This run uses the ASAP7 PDK with modified .lib files. The gates' delay, capacitance and power values were changed, so the results differ from those of the original ASAP7. The other PDK files (.lef, .gds, wire RC) are unchanged.

**src/rtl/logic_unit_arbiter.sv**
```systemverilog
// ============================================================================
//  Module   : logic_unit_arbiter
//  Purpose  : Round-robin sharing of one registered AND/OR/XOR/NOR unit
//             between N_REQ requesters; results come back tagged by id.
//  Revision : 1.0  initial release
// ============================================================================
`default_nettype none

module logic_unit_arbiter #(
    parameter int N_REQ = 4,
    parameter int WIDTH = 8,
    parameter int CNT_W = 16,
    localparam int IDW  = $clog2(N_REQ)
) (
    input  logic                   clk,
    input  logic                   rst,
    input  logic [N_REQ-1:0]       req,
    input  logic [N_REQ*WIDTH-1:0] op_a,
    input  logic [N_REQ*WIDTH-1:0] op_b,
    input  logic [N_REQ*2-1:0]     op_sel,
    output logic [N_REQ-1:0]       gnt,
    output logic                   busy,
    output logic                   rsp_valid,
    output logic [IDW-1:0]         rsp_id,
    output logic [WIDTH-1:0]       rsp_data,
    output logic [CNT_W-1:0]       op_count
);

    typedef enum logic [1:0] {
        S_IDLE = 2'b00,
        S_EXEC = 2'b01,
        S_RESP = 2'b10
    } state_t;

    localparam logic [1:0] C_OP_AND = 2'b00;
    localparam logic [1:0] C_OP_OR  = 2'b01;
    localparam logic [1:0] C_OP_XOR = 2'b10;

    state_t             r_state;
    state_t             w_state_next;

    logic [IDW-1:0]     r_ptr;
    logic [IDW-1:0]     r_id;
    logic [WIDTH-1:0]   r_a;
    logic [WIDTH-1:0]   r_b;
    logic [1:0]         r_sel;

    logic [N_REQ-1:0]   r_gnt;
    logic               r_rsp_valid;
    logic [IDW-1:0]     r_rsp_id;
    logic [WIDTH-1:0]   r_rsp_data;
    logic [CNT_W-1:0]   r_count;

    logic               w_found;
    logic [IDW-1:0]     w_winner;
    logic               w_arb;
    logic               w_exec;
    logic [N_REQ-1:0]   w_gnt_onehot;

    logic [WIDTH-1:0]   w_op_a   [N_REQ];
    logic [WIDTH-1:0]   w_op_b   [N_REQ];
    logic [1:0]         w_op_sel [N_REQ];

    for (genvar gi = 0; gi < N_REQ; gi++) begin : g_unpack
        assign w_op_a[gi]   = op_a[gi*WIDTH +: WIDTH];
        assign w_op_b[gi]   = op_b[gi*WIDTH +: WIDTH];
        assign w_op_sel[gi] = op_sel[gi*2 +: 2];
    end

    function automatic logic [WIDTH-1:0] f_eval(
        input logic [WIDTH-1:0] a,
        input logic [WIDTH-1:0] b,
        input logic [1:0]       sel
    );
        logic [WIDTH-1:0] res;
        case (sel)
            C_OP_AND: res = a & b;
            C_OP_OR:  res = a | b;
            C_OP_XOR: res = a ^ b;
            default:  res = ~(a | b);
        endcase
        return res;
    endfunction

    // Search starts one past the last winner so a repeat requester goes last.
    always_comb begin
        int             idx;
        logic [IDW-1:0] cand;
        w_found  = 1'b0;
        w_winner = '0;
        idx      = 0;
        cand     = '0;
        for (int k = 1; k <= N_REQ; k++) begin
            idx = int'(r_ptr) + k;
            if (idx >= N_REQ) begin
                idx = idx - N_REQ;
            end
            cand = IDW'(idx);
            if (!w_found && req[cand]) begin
                w_found  = 1'b1;
                w_winner = cand;
            end
        end
    end

    assign w_gnt_onehot = N_REQ'(1) << w_winner;

    always_ff @(posedge clk) begin
        if (rst) begin
            r_state <= S_IDLE;
        end else begin
            r_state <= w_state_next;
        end
    end

    always_comb begin
        w_state_next = r_state;
        w_arb        = 1'b0;
        w_exec       = 1'b0;
        case (r_state)
            S_IDLE, S_RESP: begin
                if (w_found) begin
                    w_arb        = 1'b1;
                    w_state_next = S_EXEC;
                end else begin
                    w_state_next = S_IDLE;
                end
            end
            S_EXEC: begin
                w_exec       = 1'b1;
                w_state_next = S_RESP;
            end
            default: begin
                w_state_next = S_IDLE;
            end
        endcase
    end

    always_ff @(posedge clk) begin
        if (rst) begin
            r_ptr       <= IDW'(N_REQ - 1);
            r_id        <= '0;
            r_a         <= '0;
            r_b         <= '0;
            r_sel       <= '0;
            r_gnt       <= '0;
            r_rsp_valid <= 1'b0;
            r_rsp_id    <= '0;
            r_rsp_data  <= '0;
            r_count     <= '0;
        end else begin
            r_gnt       <= '0;
            r_rsp_valid <= 1'b0;
            if (w_arb) begin
                r_gnt <= w_gnt_onehot;
                r_a   <= w_op_a[w_winner];
                r_b   <= w_op_b[w_winner];
                r_sel <= w_op_sel[w_winner];
                r_id  <= w_winner;
                r_ptr <= w_winner;
            end
            if (w_exec) begin
                r_rsp_valid <= 1'b1;
                r_rsp_id    <= r_id;
                r_rsp_data  <= f_eval(r_a, r_b, r_sel);
                if (r_count != {CNT_W{1'b1}}) begin
                    r_count <= r_count + 1'b1;
                end
            end
        end
    end

    assign gnt       = r_gnt;
    assign busy      = (r_state != S_IDLE);
    assign rsp_valid = r_rsp_valid;
    assign rsp_id    = r_rsp_id;
    assign rsp_data  = r_rsp_data;
    assign op_count  = r_count;

endmodule

`default_nettype wire

```
**config.mk**
```make
export PLATFORM = asap7
export DESIGN_NAME = logic_unit_arbiter
export DESIGN_NICKNAME = d
export VERILOG_FILES = /design/src/rtl/logic_unit_arbiter.sv
export SDC_FILE = /design/constraint.sdc
export NUM_CORES = 1
export LEC_CHECK = 0
export BUFFER_PORTS_ARGS = -buffer_cell BUFx2_ASAP7_75t_R
export CAP_MARGIN = 20
export CORE_MARGIN = 2
export CORE_UTILIZATION = 38
export CORNER = WC
export CTS_CLUSTER_SIZE = 40
export DETAILED_ROUTE_END_ITERATION = 8
export HOLD_SLACK_MARGIN = 10.0
export PLACE_DENSITY = 0.64
export SYNTH_ARGS = -nofsm -noshare
export SYNTH_HDL_FRONTEND = slang
export SYNTH_SLANG_ARGS = --single-unit
export WC_NLDM_LIB_FILES = /design/modified/asap7sc7p5t_AO_RVT_SS_nldm_211120.lib /design/modified/asap7sc7p5t_INVBUF_RVT_SS_nldm_220122.lib /design/modified/asap7sc7p5t_OA_RVT_SS_nldm_211120.lib /design/modified/asap7sc7p5t_SIMPLE_RVT_SS_nldm_211120.lib /design/modified/asap7sc7p5t_SEQ_RVT_SS_nldm_220123.lib
```
**constraint.sdc**
```tcl
# times in ps, capacitances in fF
create_clock -name clk -period 1480 [get_ports clk]
set_input_delay 74 -clock clk [delete_from_list [all_inputs] [get_ports clk]]
set_output_delay 74 -clock clk [all_outputs]
set_load 2 [all_outputs]
```
**asap7_excerpts/config.mk**
```make
# From asap7/config.mk (excerpt)
# A value set with ?= is a default, which the design's own settings replace.
export DONT_USE_CELLS          = *x1p*_ASAP7* *xp*_ASAP7*
export DONT_USE_CELLS          += SDF* ICG*
export MIN_ROUTING_LAYER       ?= M2
export MIN_CLK_ROUTING_LAYER   ?= M4
export MAX_ROUTING_LAYER       ?= M7
```
**asap7_excerpts/tech.lef**
```lef
# From asap7/lef/asap7_tech_1x_201209.lef (excerpt)
LAYER M1
  TYPE ROUTING ;
  DIRECTION VERTICAL ;
  PITCH 0.036 ;
  WIDTH 0.018 ;
END M1
LAYER M2
  TYPE ROUTING ;
  DIRECTION HORIZONTAL ;
  WIDTH 0.018 ;
  PITCH 0.045 0.036 ;
END M2
LAYER M3
  TYPE ROUTING ;
  DIRECTION VERTICAL ;
  PITCH 0.036 ;
  WIDTH 0.018 ;
END M3
LAYER M4
  TYPE ROUTING ;
  DIRECTION HORIZONTAL ;
  PITCH 0.048 ;
  WIDTH 0.024 ;
END M4
LAYER M5
  TYPE ROUTING ;
  DIRECTION VERTICAL ;
  PITCH 0.048 ;
  WIDTH 0.024 ;
END M5
LAYER M6
  TYPE ROUTING ;
  DIRECTION HORIZONTAL ;
  PITCH 0.064 ;
  WIDTH 0.032 ;
END M6
LAYER M7
  TYPE ROUTING ;
  DIRECTION VERTICAL ;
  PITCH 0.064 ;
  WIDTH 0.032 ;
  TYPE ROUTING ;
  DIRECTION VERTICAL ;
END M7
# From asap7/lef/asap7sc7p5t_28_R_1x_220121a.lef (excerpt)
SITE asap7sc7p5t
  CLASS CORE ;
  SIZE 0.054 BY 0.270 ;
END asap7sc7p5t
```
**asap7_excerpts/setRC.tcl**
```tcl
# From asap7/setRC.tcl (excerpt)
# Resistance in kohm and capacitance in fF, per um of wire. Final timing uses extracted values instead.
set_layer_rc -layer M2 -resistance 4.62311E-02 -capacitance 1.84542E-01
set_layer_rc -layer M3 -resistance 3.63251E-02 -capacitance 1.53955E-01
set_layer_rc -layer M4 -resistance 2.03083E-02 -capacitance 1.89434E-01
set_layer_rc -layer M5 -resistance 1.93005E-02 -capacitance 1.71593E-01
set_layer_rc -layer M6 -resistance 1.18619E-02 -capacitance 1.76146E-01
set_layer_rc -layer M7 -resistance 1.25311E-02 -capacitance 1.47030E-01
set_wire_rc -signal -resistance 3.23151E-02 -capacitance 1.73323E-01
set_wire_rc -clock -resistance 5.13971E-02 -capacitance 1.44549E-01
```
**asap7_excerpts/modified/cells.lib**
```liberty
/* modified .lib: these are not the original PDK's values */
/* An excerpt, not the whole library; the values are the modified ones that the flow read. Cells:
   for some kinds of gate, the type with the most total area after synthesis. Some cells of the
   worst setup path after layout are included. Some of that path's arcs have their delay table, with
   only the index points near the path's slews and loads. The other tables are samples, cut to their
   first index points. Units and nominal conditions, the same in each file, are given once. Other
   cells, attributes and tables are omitted. */
/* /design/modified/asap7sc7p5t_AO_RVT_SS_nldm_211120.lib (modified) */
library (asap7sc7p5t_AO_RVT_SS_nldm_211120) {
  delay_model : table_lookup;
  capacitive_load_unit (1,ff);
  leakage_power_unit : "1pW";
  time_unit : "1ps";
  voltage_unit : "1V";
  nom_voltage : 0.63;
  lu_table_template (delay_template_7x7_x1) {
    variable_1 : input_net_transition;
    variable_2 : total_output_net_capacitance;
  }
  cell (AO22x1_ASAP7_75t_R) {
    area : 0.13122;
    leakage_power () {
      value : 1963.16;
    }
    pin (Y) {
      direction : output;
      function : "(A1 * A2) + (B1 * B2)";
      max_capacitance : 46.08;
      timing () {
        related_pin : "A1";
        timing_sense : positive_unate;
        timing_type : combinational;
        cell_rise (delay_template_7x7_x1) {
          index_1 ("5, 10");
          index_2 ("0.72, 1.44");
          values ( \
            "43.2393, 51.2928", \
            "45.1636, 53.2164" \
          );
        }
      }
    }
    pin (A1) {
      direction : input;
      capacitance : 0.257087;
      rise_capacitance : 0.257087;
      fall_capacitance : 0.256053;
    }
    pin (A2) {
      direction : input;
      capacitance : 0.281702;
      rise_capacitance : 0.279945;
      fall_capacitance : 0.281702;
    }
    pin (B1) {
      direction : input;
      capacitance : 0.273659;
      rise_capacitance : 0.273659;
      fall_capacitance : 0.270119;
    }
    pin (B2) {
      direction : input;
      capacitance : 0.292582;
      rise_capacitance : 0.292582;
      fall_capacitance : 0.292447;
    }
  }
}
/* /design/modified/asap7sc7p5t_INVBUF_RVT_SS_nldm_220122.lib (modified) */
library (asap7sc7p5t_INVBUF_RVT_SS_nldm_211120) {
  lu_table_template (delay_template_7x7_x1) {
    variable_1 : input_net_transition;
    variable_2 : total_output_net_capacitance;
  }
  cell (BUFx2_ASAP7_75t_R) {
    area : 0.0729;
    leakage_power () {
      value : 1621.87;
    }
    pin (Y) {
      direction : output;
      function : "A";
      max_capacitance : 92.16;
      timing () {
        related_pin : "A";
        timing_sense : positive_unate;
        timing_type : combinational;
        cell_rise (delay_template_7x7_x1) {
          index_1 ("5, 10");
          index_2 ("1.44, 2.88, 5.76");
          values ( \
            "27.0919, 32.9723, 43.6956", \
            "29.1977, 35.1044, 45.7173" \
          );
        }
      }
    }
    pin (A) {
      direction : input;
      capacitance : 0.47611;
      rise_capacitance : 0.47611;
      fall_capacitance : 0.475992;
    }
  }
  cell (INVx1_ASAP7_75t_R) {
    area : 0.04374;
    leakage_power () {
      value : 565.726;
    }
    pin (Y) {
      direction : output;
      function : "!A";
      max_capacitance : 46.08;
      timing () {
        related_pin : "A";
        timing_sense : negative_unate;
        timing_type : combinational;
        cell_rise (delay_template_7x7_x1) {
          index_1 ("5, 10, 20");
          index_2 ("0.72, 1.44");
          values ( \
            "19.0772, 28.0767", \
            "22.4746, 31.5362", \
            "29.2032, 38.4553" \
          );
        }
      }
    }
    pin (A) {
      direction : input;
      capacitance : 0.596129;
      rise_capacitance : 0.596129;
      fall_capacitance : 0.595455;
    }
  }
}
/* /design/modified/asap7sc7p5t_OA_RVT_SS_nldm_211120.lib (modified) */
library (asap7sc7p5t_OA_RVT_SS_nldm_211120) {
  lu_table_template (delay_template_7x7_x1) {
    variable_1 : input_net_transition;
    variable_2 : total_output_net_capacitance;
  }
  power_lut_template (power_template_7x7_x1) {
    variable_1 : input_transition_time;
    variable_2 : total_output_net_capacitance;
  }
  cell (OA211x2_ASAP7_75t_R) {
    area : 0.11664;
    leakage_power () {
      value : 1773.33;
    }
    pin (Y) {
      direction : output;
      function : "(A1 * B * C) + (A2 * B * C)";
      max_capacitance : 92.16;
      internal_power () {
        related_pin : "C";
        when : "(!A1 * A2 * B)";
        rise_power (power_template_7x7_x1) {
          index_1 ("5, 10");
          index_2 ("1.44, 2.88, 5.76");
          values ( \
            "0.129784, 0.133185, 0.13802", \
            "0.129173, 0.132584, 0.137465" \
          );
        }
      }
    }
    pin (A1) {
      direction : input;
      capacitance : 0.502295;
      rise_capacitance : 0.49956;
      fall_capacitance : 0.502295;
    }
    pin (A2) {
      direction : input;
      capacitance : 0.534357;
      rise_capacitance : 0.534357;
      fall_capacitance : 0.533858;
    }
    pin (B) {
      direction : input;
      capacitance : 0.405086;
      rise_capacitance : 0.405086;
      fall_capacitance : 0.399528;
    }
    pin (C) {
      direction : input;
      capacitance : 0.416423;
      rise_capacitance : 0.416423;
      fall_capacitance : 0.408779;
    }
  }
  cell (OAI21x1_ASAP7_75t_R) {
    area : 0.11664;
    pin (Y) {
      direction : output;
      function : "(!A1 * !A2) + (!B)";
      max_capacitance : 46.08;
      timing () {
        related_pin : "A1";
        timing_sense : negative_unate;
        timing_type : combinational;
        cell_rise (delay_template_7x7_x1) {
          index_1 ("40, 80");
          index_2 ("11.52, 23.04");
          values ( \
            "95.566, 169.098", \
            "108.692, 182.225" \
          );
        }
      }
    }
    pin (A1) {
      direction : input;
      capacitance : 1.14135;
      rise_capacitance : 1.14135;
      fall_capacitance : 1.13051;
    }
    pin (A2) {
      direction : input;
      capacitance : 0.970547;
      rise_capacitance : 0.970547;
      fall_capacitance : 0.968474;
    }
    pin (B) {
      direction : input;
      capacitance : 1.29599;
      rise_capacitance : 1.29497;
      fall_capacitance : 1.29599;
    }
  }
}
/* /design/modified/asap7sc7p5t_SIMPLE_RVT_SS_nldm_211120.lib (modified) */
library (asap7sc7p5t_SIMPLE_RVT_SS_nldm_211120) {
  lu_table_template (delay_template_7x7_x1) {
    variable_1 : input_net_transition;
    variable_2 : total_output_net_capacitance;
  }
  power_lut_template (power_template_7x7_x1) {
    variable_1 : input_transition_time;
    variable_2 : total_output_net_capacitance;
  }
  cell (AND3x1_ASAP7_75t_R) {
    area : 0.08748;
    pin (Y) {
      direction : output;
      function : "(A * B * C)";
      max_capacitance : 46.08;
      timing () {
        related_pin : "B";
        timing_sense : positive_unate;
        timing_type : combinational;
        cell_rise (delay_template_7x7_x1) {
          index_1 ("20, 40");
          index_2 ("0.72, 1.44, 2.88");
          values ( \
            "41.8448, 48.4244, 59.9099", \
            "47.1287, 53.6726, 65.1399" \
          );
        }
      }
    }
    pin (A) {
      direction : input;
      capacitance : 0.433448;
      rise_capacitance : 0.432166;
      fall_capacitance : 0.433448;
    }
    pin (B) {
      direction : input;
      capacitance : 0.403795;
      rise_capacitance : 0.403795;
      fall_capacitance : 0.396567;
    }
    pin (C) {
      direction : input;
      capacitance : 0.403171;
      rise_capacitance : 0.403171;
      fall_capacitance : 0.394547;
    }
  }
  cell (AND4x1_ASAP7_75t_R) {
    area : 0.10206;
    leakage_power () {
      value : 1701.58;
    }
    pin (Y) {
      direction : output;
      function : "(A * B * C * D)";
      max_capacitance : 46.08;
      internal_power () {
        related_pin : "D";
        rise_power (power_template_7x7_x1) {
          index_1 ("5, 10");
          index_2 ("0.72, 1.44");
          values ( \
            "0.062266, 0.0639893", \
            "0.0608616, 0.0624224" \
          );
        }
      }
    }
    pin (A) {
      direction : input;
      capacitance : 0.436918;
      rise_capacitance : 0.436398;
      fall_capacitance : 0.436918;
    }
    pin (B) {
      direction : input;
      capacitance : 0.403643;
      rise_capacitance : 0.403643;
      fall_capacitance : 0.396684;
    }
    pin (C) {
      direction : input;
      capacitance : 0.400774;
      rise_capacitance : 0.400774;
      fall_capacitance : 0.392605;
    }
    pin (D) {
      direction : input;
      capacitance : 0.41592;
      rise_capacitance : 0.41592;
      fall_capacitance : 0.406694;
    }
  }
  cell (MAJx2_ASAP7_75t_R) {
    area : 0.13122;
    leakage_power () {
      value : 2932.81;
    }
    pin (Y) {
      direction : output;
      function : "(A * B) + (A * C) + (B * C)";
      max_capacitance : 92.16;
      timing () {
        related_pin : "A";
        timing_sense : positive_unate;
        timing_type : combinational;
        cell_rise (delay_template_7x7_x1) {
          index_1 ("5, 10");
          index_2 ("1.44, 2.88");
          values ( \
            "33.2955, 39.4795", \
            "34.8972, 41.0639" \
          );
        }
      }
    }
    pin (A) {
      direction : input;
      capacitance : 0.528086;
      rise_capacitance : 0.527814;
      fall_capacitance : 0.528086;
    }
    pin (B) {
      direction : input;
      capacitance : 0.993918;
      rise_capacitance : 0.985938;
      fall_capacitance : 0.993918;
    }
    pin (C) {
      direction : input;
      capacitance : 0.83849;
      rise_capacitance : 0.83849;
      fall_capacitance : 0.836868;
    }
  }
  cell (NAND2x1_ASAP7_75t_R) {
    area : 0.08748;
    leakage_power () {
      value : 775.124;
    }
    pin (Y) {
      direction : output;
      function : "(!A) + (!B)";
      max_capacitance : 46.08;
      timing () {
        related_pin : "A";
        timing_sense : negative_unate;
        timing_type : combinational;
        cell_rise (delay_template_7x7_x1) {
          index_1 ("5, 10");
          index_2 ("0.72, 1.44, 2.88");
          values ( \
            "22.9462, 30.2222, 44.4674", \
            "25.4667, 32.8051, 47.1095" \
          );
        }
      }
    }
    pin (A) {
      direction : input;
      capacitance : 0.693674;
      rise_capacitance : 0.693674;
      fall_capacitance : 0.669315;
    }
    pin (B) {
      direction : input;
      capacitance : 0.693333;
      rise_capacitance : 0.693264;
      fall_capacitance : 0.693333;
    }
  }
  cell (NOR2x1_ASAP7_75t_R) {
    area : 0.08748;
    leakage_power () {
      value : 1203.75;
    }
    pin (Y) {
      direction : output;
      function : "(!A * !B)";
      max_capacitance : 46.08;
      timing () {
        related_pin : "A";
        timing_sense : negative_unate;
        timing_type : combinational;
        cell_rise (delay_template_7x7_x1) {
          index_1 ("5, 10");
          index_2 ("0.72, 1.44");
          values ( \
            "25.9371, 34.5863", \
            "28.9728, 37.6862" \
          );
        }
      }
    }
    pin (A) {
      direction : input;
      capacitance : 0.864989;
      rise_capacitance : 0.840045;
      fall_capacitance : 0.864989;
    }
    pin (B) {
      direction : input;
      capacitance : 0.879202;
      rise_capacitance : 0.879202;
      fall_capacitance : 0.877617;
    }
  }
  cell (OR3x1_ASAP7_75t_R) {
    area : 0.08748;
    pin (Y) {
      direction : output;
      function : "(A) + (B) + (C)";
      max_capacitance : 46.08;
      timing () {
        related_pin : "C";
        timing_sense : positive_unate;
        timing_type : combinational;
        cell_rise (delay_template_7x7_x1) {
          index_1 ("160, 320");
          index_2 ("0.72, 1.44");
          values ( \
            "70.7114, 77.8403", \
            "91.2342, 99.024" \
          );
        }
      }
    }
    pin (A) {
      direction : input;
      capacitance : 0.604097;
      rise_capacitance : 0.604097;
      fall_capacitance : 0.603283;
    }
    pin (B) {
      direction : input;
      capacitance : 0.561993;
      rise_capacitance : 0.55474;
      fall_capacitance : 0.561993;
    }
    pin (C) {
      direction : input;
      capacitance : 0.562566;
      rise_capacitance : 0.552739;
      fall_capacitance : 0.562566;
    }
  }
  cell (OR4x1_ASAP7_75t_R) {
    area : 0.10206;
    leakage_power () {
      value : 1063.94;
    }
    pin (Y) {
      direction : output;
      function : "(A) + (B) + (C) + (D)";
      max_capacitance : 46.08;
    }
    pin (A) {
      direction : input;
      capacitance : 0.609387;
      rise_capacitance : 0.609387;
      fall_capacitance : 0.606287;
    }
    pin (B) {
      direction : input;
      capacitance : 0.560868;
      rise_capacitance : 0.553829;
      fall_capacitance : 0.560868;
    }
    pin (C) {
      direction : input;
      capacitance : 0.556438;
      rise_capacitance : 0.547742;
      fall_capacitance : 0.556438;
    }
    pin (D) {
      direction : input;
      capacitance : 0.577441;
      rise_capacitance : 0.56682;
      fall_capacitance : 0.577441;
    }
  }
  cell (OR4x2_ASAP7_75t_R) {
    area : 0.11664;
    pin (Y) {
      direction : output;
      function : "(A) + (B) + (C) + (D)";
      max_capacitance : 92.16;
      timing () {
        related_pin : "A";
        timing_sense : positive_unate;
        timing_type : combinational;
        cell_fall (delay_template_7x7_x1) {
          index_1 ("80, 160");
          index_2 ("1.44, 2.88, 5.76");
          values ( \
            "111.145, 121.058, 136.382", \
            "134.75, 145.03, 160.88" \
          );
        }
      }
    }
    pin (A) {
      direction : input;
      capacitance : 0.607646;
      rise_capacitance : 0.607646;
      fall_capacitance : 0.604493;
    }
    pin (B) {
      direction : input;
      capacitance : 0.558545;
      rise_capacitance : 0.552204;
      fall_capacitance : 0.558545;
    }
    pin (C) {
      direction : input;
      capacitance : 0.555936;
      rise_capacitance : 0.548459;
      fall_capacitance : 0.555936;
    }
    pin (D) {
      direction : input;
      capacitance : 0.575614;
      rise_capacitance : 0.565334;
      fall_capacitance : 0.575614;
    }
  }
  cell (XOR2x2_ASAP7_75t_R) {
    area : 0.16038;
    leakage_power () {
      value : 4608.14;
    }
    pin (Y) {
      direction : output;
      function : "(A * !B) + (!A * B)";
      max_capacitance : 92.16;
      timing () {
        related_pin : "A";
        timing_sense : positive_unate;
        timing_type : combinational;
        when : "!B";
        cell_rise (delay_template_7x7_x1) {
          index_1 ("5, 10");
          index_2 ("1.44, 2.88");
          values ( \
            "55.3982, 65.6377", \
            "57.8409, 68.0585" \
          );
        }
      }
    }
    pin (A) {
      direction : input;
      capacitance : 0.8642;
      rise_capacitance : 0.799177;
      fall_capacitance : 0.8642;
    }
    pin (B) {
      direction : input;
      capacitance : 0.919179;
      rise_capacitance : 0.919179;
      fall_capacitance : 0.911015;
    }
  }
}
/* /design/modified/asap7sc7p5t_SEQ_RVT_SS_nldm_220123.lib (modified) */
library (asap7sc7p5t_SEQ_RVT_SS_nldm_220123) {
  lu_table_template (delay_template_7x7) {
    variable_1 : input_net_transition;
    variable_2 : total_output_net_capacitance;
  }
  power_lut_template (passive_power_template_7x1) {
    variable_1 : input_transition_time;
  }
  cell (DFFHQNx1_ASAP7_75t_R) {
    area : 0.2916;
    leakage_power () {
      value : 2613.04;
    }
    pin (QN) {
      direction : output;
      function : "IQN";
      max_capacitance : 46.08;
      timing () {
        related_pin : "CLK";
        timing_sense : non_unate;
        timing_type : rising_edge;
        cell_fall (delay_template_7x7) {
          index_1 ("20, 40, 80");
          index_2 ("2.88, 5.76, 11.52");
          values ( \
            "129.277, 154.998, 197.035", \
            "138.498, 164.223, 206.337", \
            "152.842, 178.565, 220.693" \
          );
        }
      }
    }
    pin (CLK) {
      direction : input;
      capacitance : 0.482369;
      rise_capacitance : 0.482292;
      fall_capacitance : 0.482369;
      internal_power () {
        when : "(!D * !QN)";
        fall_power (passive_power_template_7x1) {
          index_1 ("5, 10");
          values ( \
            "0.528023, 0.525563" \
          );
        }
      }
    }
    pin (D) {
      direction : input;
      capacitance : 0.566704;
      rise_capacitance : 0.566704;
      fall_capacitance : 0.56015;
    }
    ff (IQN,IQNN) {
      clocked_on : "CLK";
      next_state : "!D";
    }
  }
}
```
# results with the modified .lib
**The excerpt's cells in the synthesized netlist**

Cells by type:

| cell | count | total area (µm²) |
|---|---|---|
| DFFHQNx1 | 55 | 16.038 |
| OA211x2 | 38 | 4.432 |
| AND4x1 | 36 | 3.674 |
| BUFx2 | 47 | 3.426 |
| AND3x1 | 36 | 3.149 |
| AO22x1 | 19 | 2.493 |
| OR4x1 | 23 | 2.347 |
| INVx1 | 41 | 1.793 |
| NOR2x1 | 20 | 1.750 |
| NAND2x1 | 18 | 1.575 |
| OAI21x1 | 13 | 1.516 |
| XOR2x2 | 8 | 1.283 |
| MAJx2 | 8 | 1.050 |
| OR3x1 | 5 | 0.437 |
| OR4x2 | 2 | 0.233 |
| other types (18) | 98 | 11.999 |
| all cells | 467 | 57.197 |

**Slew, load and delay along the final worst setup path**

Loads are pin plus wire capacitance. Wire resistance can move a delay away from a plain table lookup.

- Path kind: register to register
- Clock arrival at the launching flip-flop: 100.7 ps

Arcs:

| cell | pins | edge in and out | input wire delay (ps) | input slew (ps) | fanout | load (fF) | cell delay (ps) | arrival at the output (ps) |
|---|---|---|---|---|---|---|---|---|
| DFFHQNx1 | CLK->QN | rise->fall | 0.0 | 58.0 | 7 | 5.74 | 170.3 | 271.0 |
| OR4x2 | A->Y | fall->fall | 0.3 | 112.0 | 6 | 3.98 | 136.4 | 407.7 |
| OR5x2 | D->Y | fall->fall | 0.4 | 59.7 | 5 | 4.53 | 149.6 | 557.6 |
| OAI21x1 | A1->Y | fall->rise | 0.6 | 71.4 | 15 | 12.50 | 111.4 | 669.6 |
| OR3x1 | C->Y | rise->rise | 1.1 | 197.9 | 1 | 0.58 | 74.2 | 744.8 |
| AND3x1 | B->Y | rise->rise | 0.1 | 25.1 | 1 | 0.62 | 42.3 | 787.2 |

- Data arrival time: 787.2 ps
- Required time: 1560.7 ps
- Setup slack: 773.5 ps

# results with the modified .lib
==> flow_metrics.env <==
export IMPL_post_route_util=0.454
export IMPL_die_h_um=16.3
export IMPL_cts_tree="built"
export IMPL_clock_root_buffer="BUFx4"
export IMPL_slowest_delay_ps=170
export IMPL_die_area_um2=265
export IMPL_boundaryPins=110
export IMPL_portBuffers=109
export IMPL_mostFrequentLayoutCells="110 x BUFx2, 55 x DFFHQNx1, 40 x INVx1, 38 x OA211x2"
export IMPL_skew_ps=9.20
export IMPL_cts_max_path_buffers=2
export IMPL_hp_class="primary input to flip-flop"
export IMPL_vdd_drop_max_mv=0.392
export IMPL_period_share=0.477
export IMPL_place_inst=622
export IMPL_wl_m3_um=590
export IMPL_h_tree_depth=2
export IMPL_seq_area_frac_synth=0.280
export IMPL_cp_cell_sequence="OR4x2 > OR5x2 > OAI21x1 > OR3x1 > AND3x1"
export IMPL_antenna_cells=0
export IMPL_synth_avg_cell_area_um2=0.122
export IMPL_drive_above_1_share=0.470
export IMPL_critPathMaxFanout=15
export IMPL_syn_area_um2=57.2
export IMPL_start_util=0.395
export IMPL_hold_viol=0
export IMPL_grt_pass1_wl_um=2080
export IMPL_routedWlPerCell_um=2.16
export IMPL_fill_cells=758
export IMPL_fmax_ghz=1.42
export IMPL_worstSetupPathType="flip-flop to flip-flop"
export IMPL_final_area_um2=65.8
export IMPL_rows=44
export IMPL_place_gp_congestion=0.554
export IMPL_worstPathRequired_ps=1561
export IMPL_wl_m4_um=165
export IMPL_worstSetupEndpointType="flip-flop"
export IMPL_startpoint_type="flip-flop"
export IMPL_grtUsageTotal=0.0604
export IMPL_finalPower_uw=99.0
export IMPL_maxCapViolations=0
export IMPL_synth_cell_types=33
export IMPL_wirelength_m2_um=524
export IMPL_status="complete, no violations"
export IMPL_hpwlAfterDp_um=1080
export IMPL_final_common_cell="BUFx2"
export IMPL_area_growth_pct=15.1
export IMPL_vias_per_cell=7.18
export IMPL_clk_pin_slew_ps=58
export IMPL_drcViolationCount=0
export IMPL_grt_max_degree=41
export IMPL_drtIter0Drc=176
export IMPL_power_per_cell_area_mw_per_mm2=1500
export IMPL_cp_data_arrival_time_ps=787
export IMPL_fin_nets=620
export IMPL_globalRouteOverflowTotal=0
export IMPL_final_cells=631
export IMPL_die_w_um=16.3
export IMPL_syn_nets=545
export IMPL_routed_wl_um=1360
export IMPL_critPathSlowestCell="DFFHQNx1"
export IMPL_tightest_slew_ps=267
export IMPL_place_area_um2=64.7
export IMPL_ys_warn_count=1
export IMPL_dr_pass1_iters=4
export IMPL_crit_buf_inv=0
export IMPL_syn_inst=467
export IMPL_first_global_vias=4106
export IMPL_rsz0062_at_grt="false"
export IMPL_leakage_uw=0.773
export IMPL_insertion_delay_ps=100
export IMPL_ant_nets=0
export IMPL_slew_violations=0
export IMPL_max_slew_margin_rel=0.166
export IMPL_period_needed_ps=707
export IMPL_clock_sinks=55
export IMPL_ys_ff_latch=55
export IMPL_cts_buffers=5
export IMPL_cp_top_family="simple AND/OR/NAND/NOR gates"
export IMPL_finalSetupTns_ps=0
export IMPL_setup_viol=0
export IMPL_coreArea_um2=145
export IMPL_routed_via_count=4530
[timing repair]
| action | 4_1_cts | 5_1_grt |
|---|---|---|
| setup buffers | 0 | 0 |
| endpoints found under the hold margin | 1 | 0 |
| gates resized for setup | 0 | 0 |
| hold buffers | 1 | 0 |
[where the power goes]
group,internal (uW),switching (uW)
Clock,5.91,12.3
Combinational,16.1,14.2
Sequential,46.1,3.65
[path summary, 6_finish.rpt]
kind | start | endpoint | slack, ps | depth (start not counted)
setup / recovery | op_count[0] | op_count[8] | 773 | 5
hold / removal | rst | op_count[15] | 27 | 3
setup reg to reg | op_count[0] | op_count[8] | 773 | 5
hold reg to reg | op_count[15] | op_count[15] | 117 | 1
[layer usage]
layer | track usage | share of wire | vias to the layer above
M1 | - | - | 1839
M2 | 0.131 | 0.38 | 2365
M3 | 0.109 | 0.43 | 261
M4 | 0.0325 | 0.12 | 65
M5 | 0.0234 | 0.060 | 0
M6 | 0 | 0 | 0
M7 | 0 | 0 | -
[state kept, by name, indices dropped and copies added, names as in the netlist]
register / flops
r_state: 2
rsp_valid: 1
r_ptr: 2
rsp_id: 2
op_count: 16
r_id: 2
gnt: 4
r_a: 8
rsp_data: 8
r_sel: 2
r_b: 8
[tightest hold or removal path, cell delays in order]
cell	delay (ps)
BUFx2	21
BUFx2	42
AOI21x1	26
[cells by family after synthesis]
logic type | synth area share
flops | 0.280
buf+inv | 0.0953
xor+xnor | 0.0314
compound gates | 0.272
fa+ha+maj | 0.0184
simple gates | 0.302
[cells in the mapped netlist, drive strengths merged]
| cell type | count | share of area |
|---|---|---|
| AO221 | 1 | 0.0025 |
| OR4 | 25 | 0.045 |
| OA31 | 18 | 0.069 |
| OA211 | 38 | 0.077 |
| OAI21 | 13 | 0.027 |
| AOI221 | 1 | 0.0036 |
| BUF | 49 | 0.064 |
| AND2 | 32 | 0.049 |
| NOR2 | 21 | 0.033 |
| XNOR2 | 3 | 0.0089 |
| XOR2 | 8 | 0.022 |
| DFFHQN | 55 | 0.28 |
| AO21 | 14 | 0.021 |
| OA22 | 1 | 0.0025 |
| OA21 | 11 | 0.020 |
| OR3 | 5 | 0.0076 |
| NAND2 | 19 | 0.030 |
| AOI21 | 3 | 0.0061 |
| MAJ | 8 | 0.018 |
| OR2 | 6 | 0.0097 |
| OR5 | 4 | 0.0084 |
| AO22 | 19 | 0.044 |
| INV | 41 | 0.031 |
| AND3 | 36 | 0.055 |
| AND4 | 36 | 0.064 |
[layout make-up]
cell class,instances,area [um^2],area share
Clock buffer,6,0.627,0.00952
Clock inverter,2,0.437,0.00664
Inverter,41,1.81,0.0275
Multi-Input combinational cell,322,35.7,0.543
Sequential cell,55,16.0,0.244
Tap cell,88,2.57,0.0390
Timing Repair Buffer,117,8.63,0.131
[through the flow]
stage	setup WS, ps	hold WS, ps
after floorplan	846	63.7
after global placement	791	117
after detailed placement	783	117
after CTS	777	25.3
after global routing	754	24.4
final	773	26.5
Power figures use the tool's default switching activity.
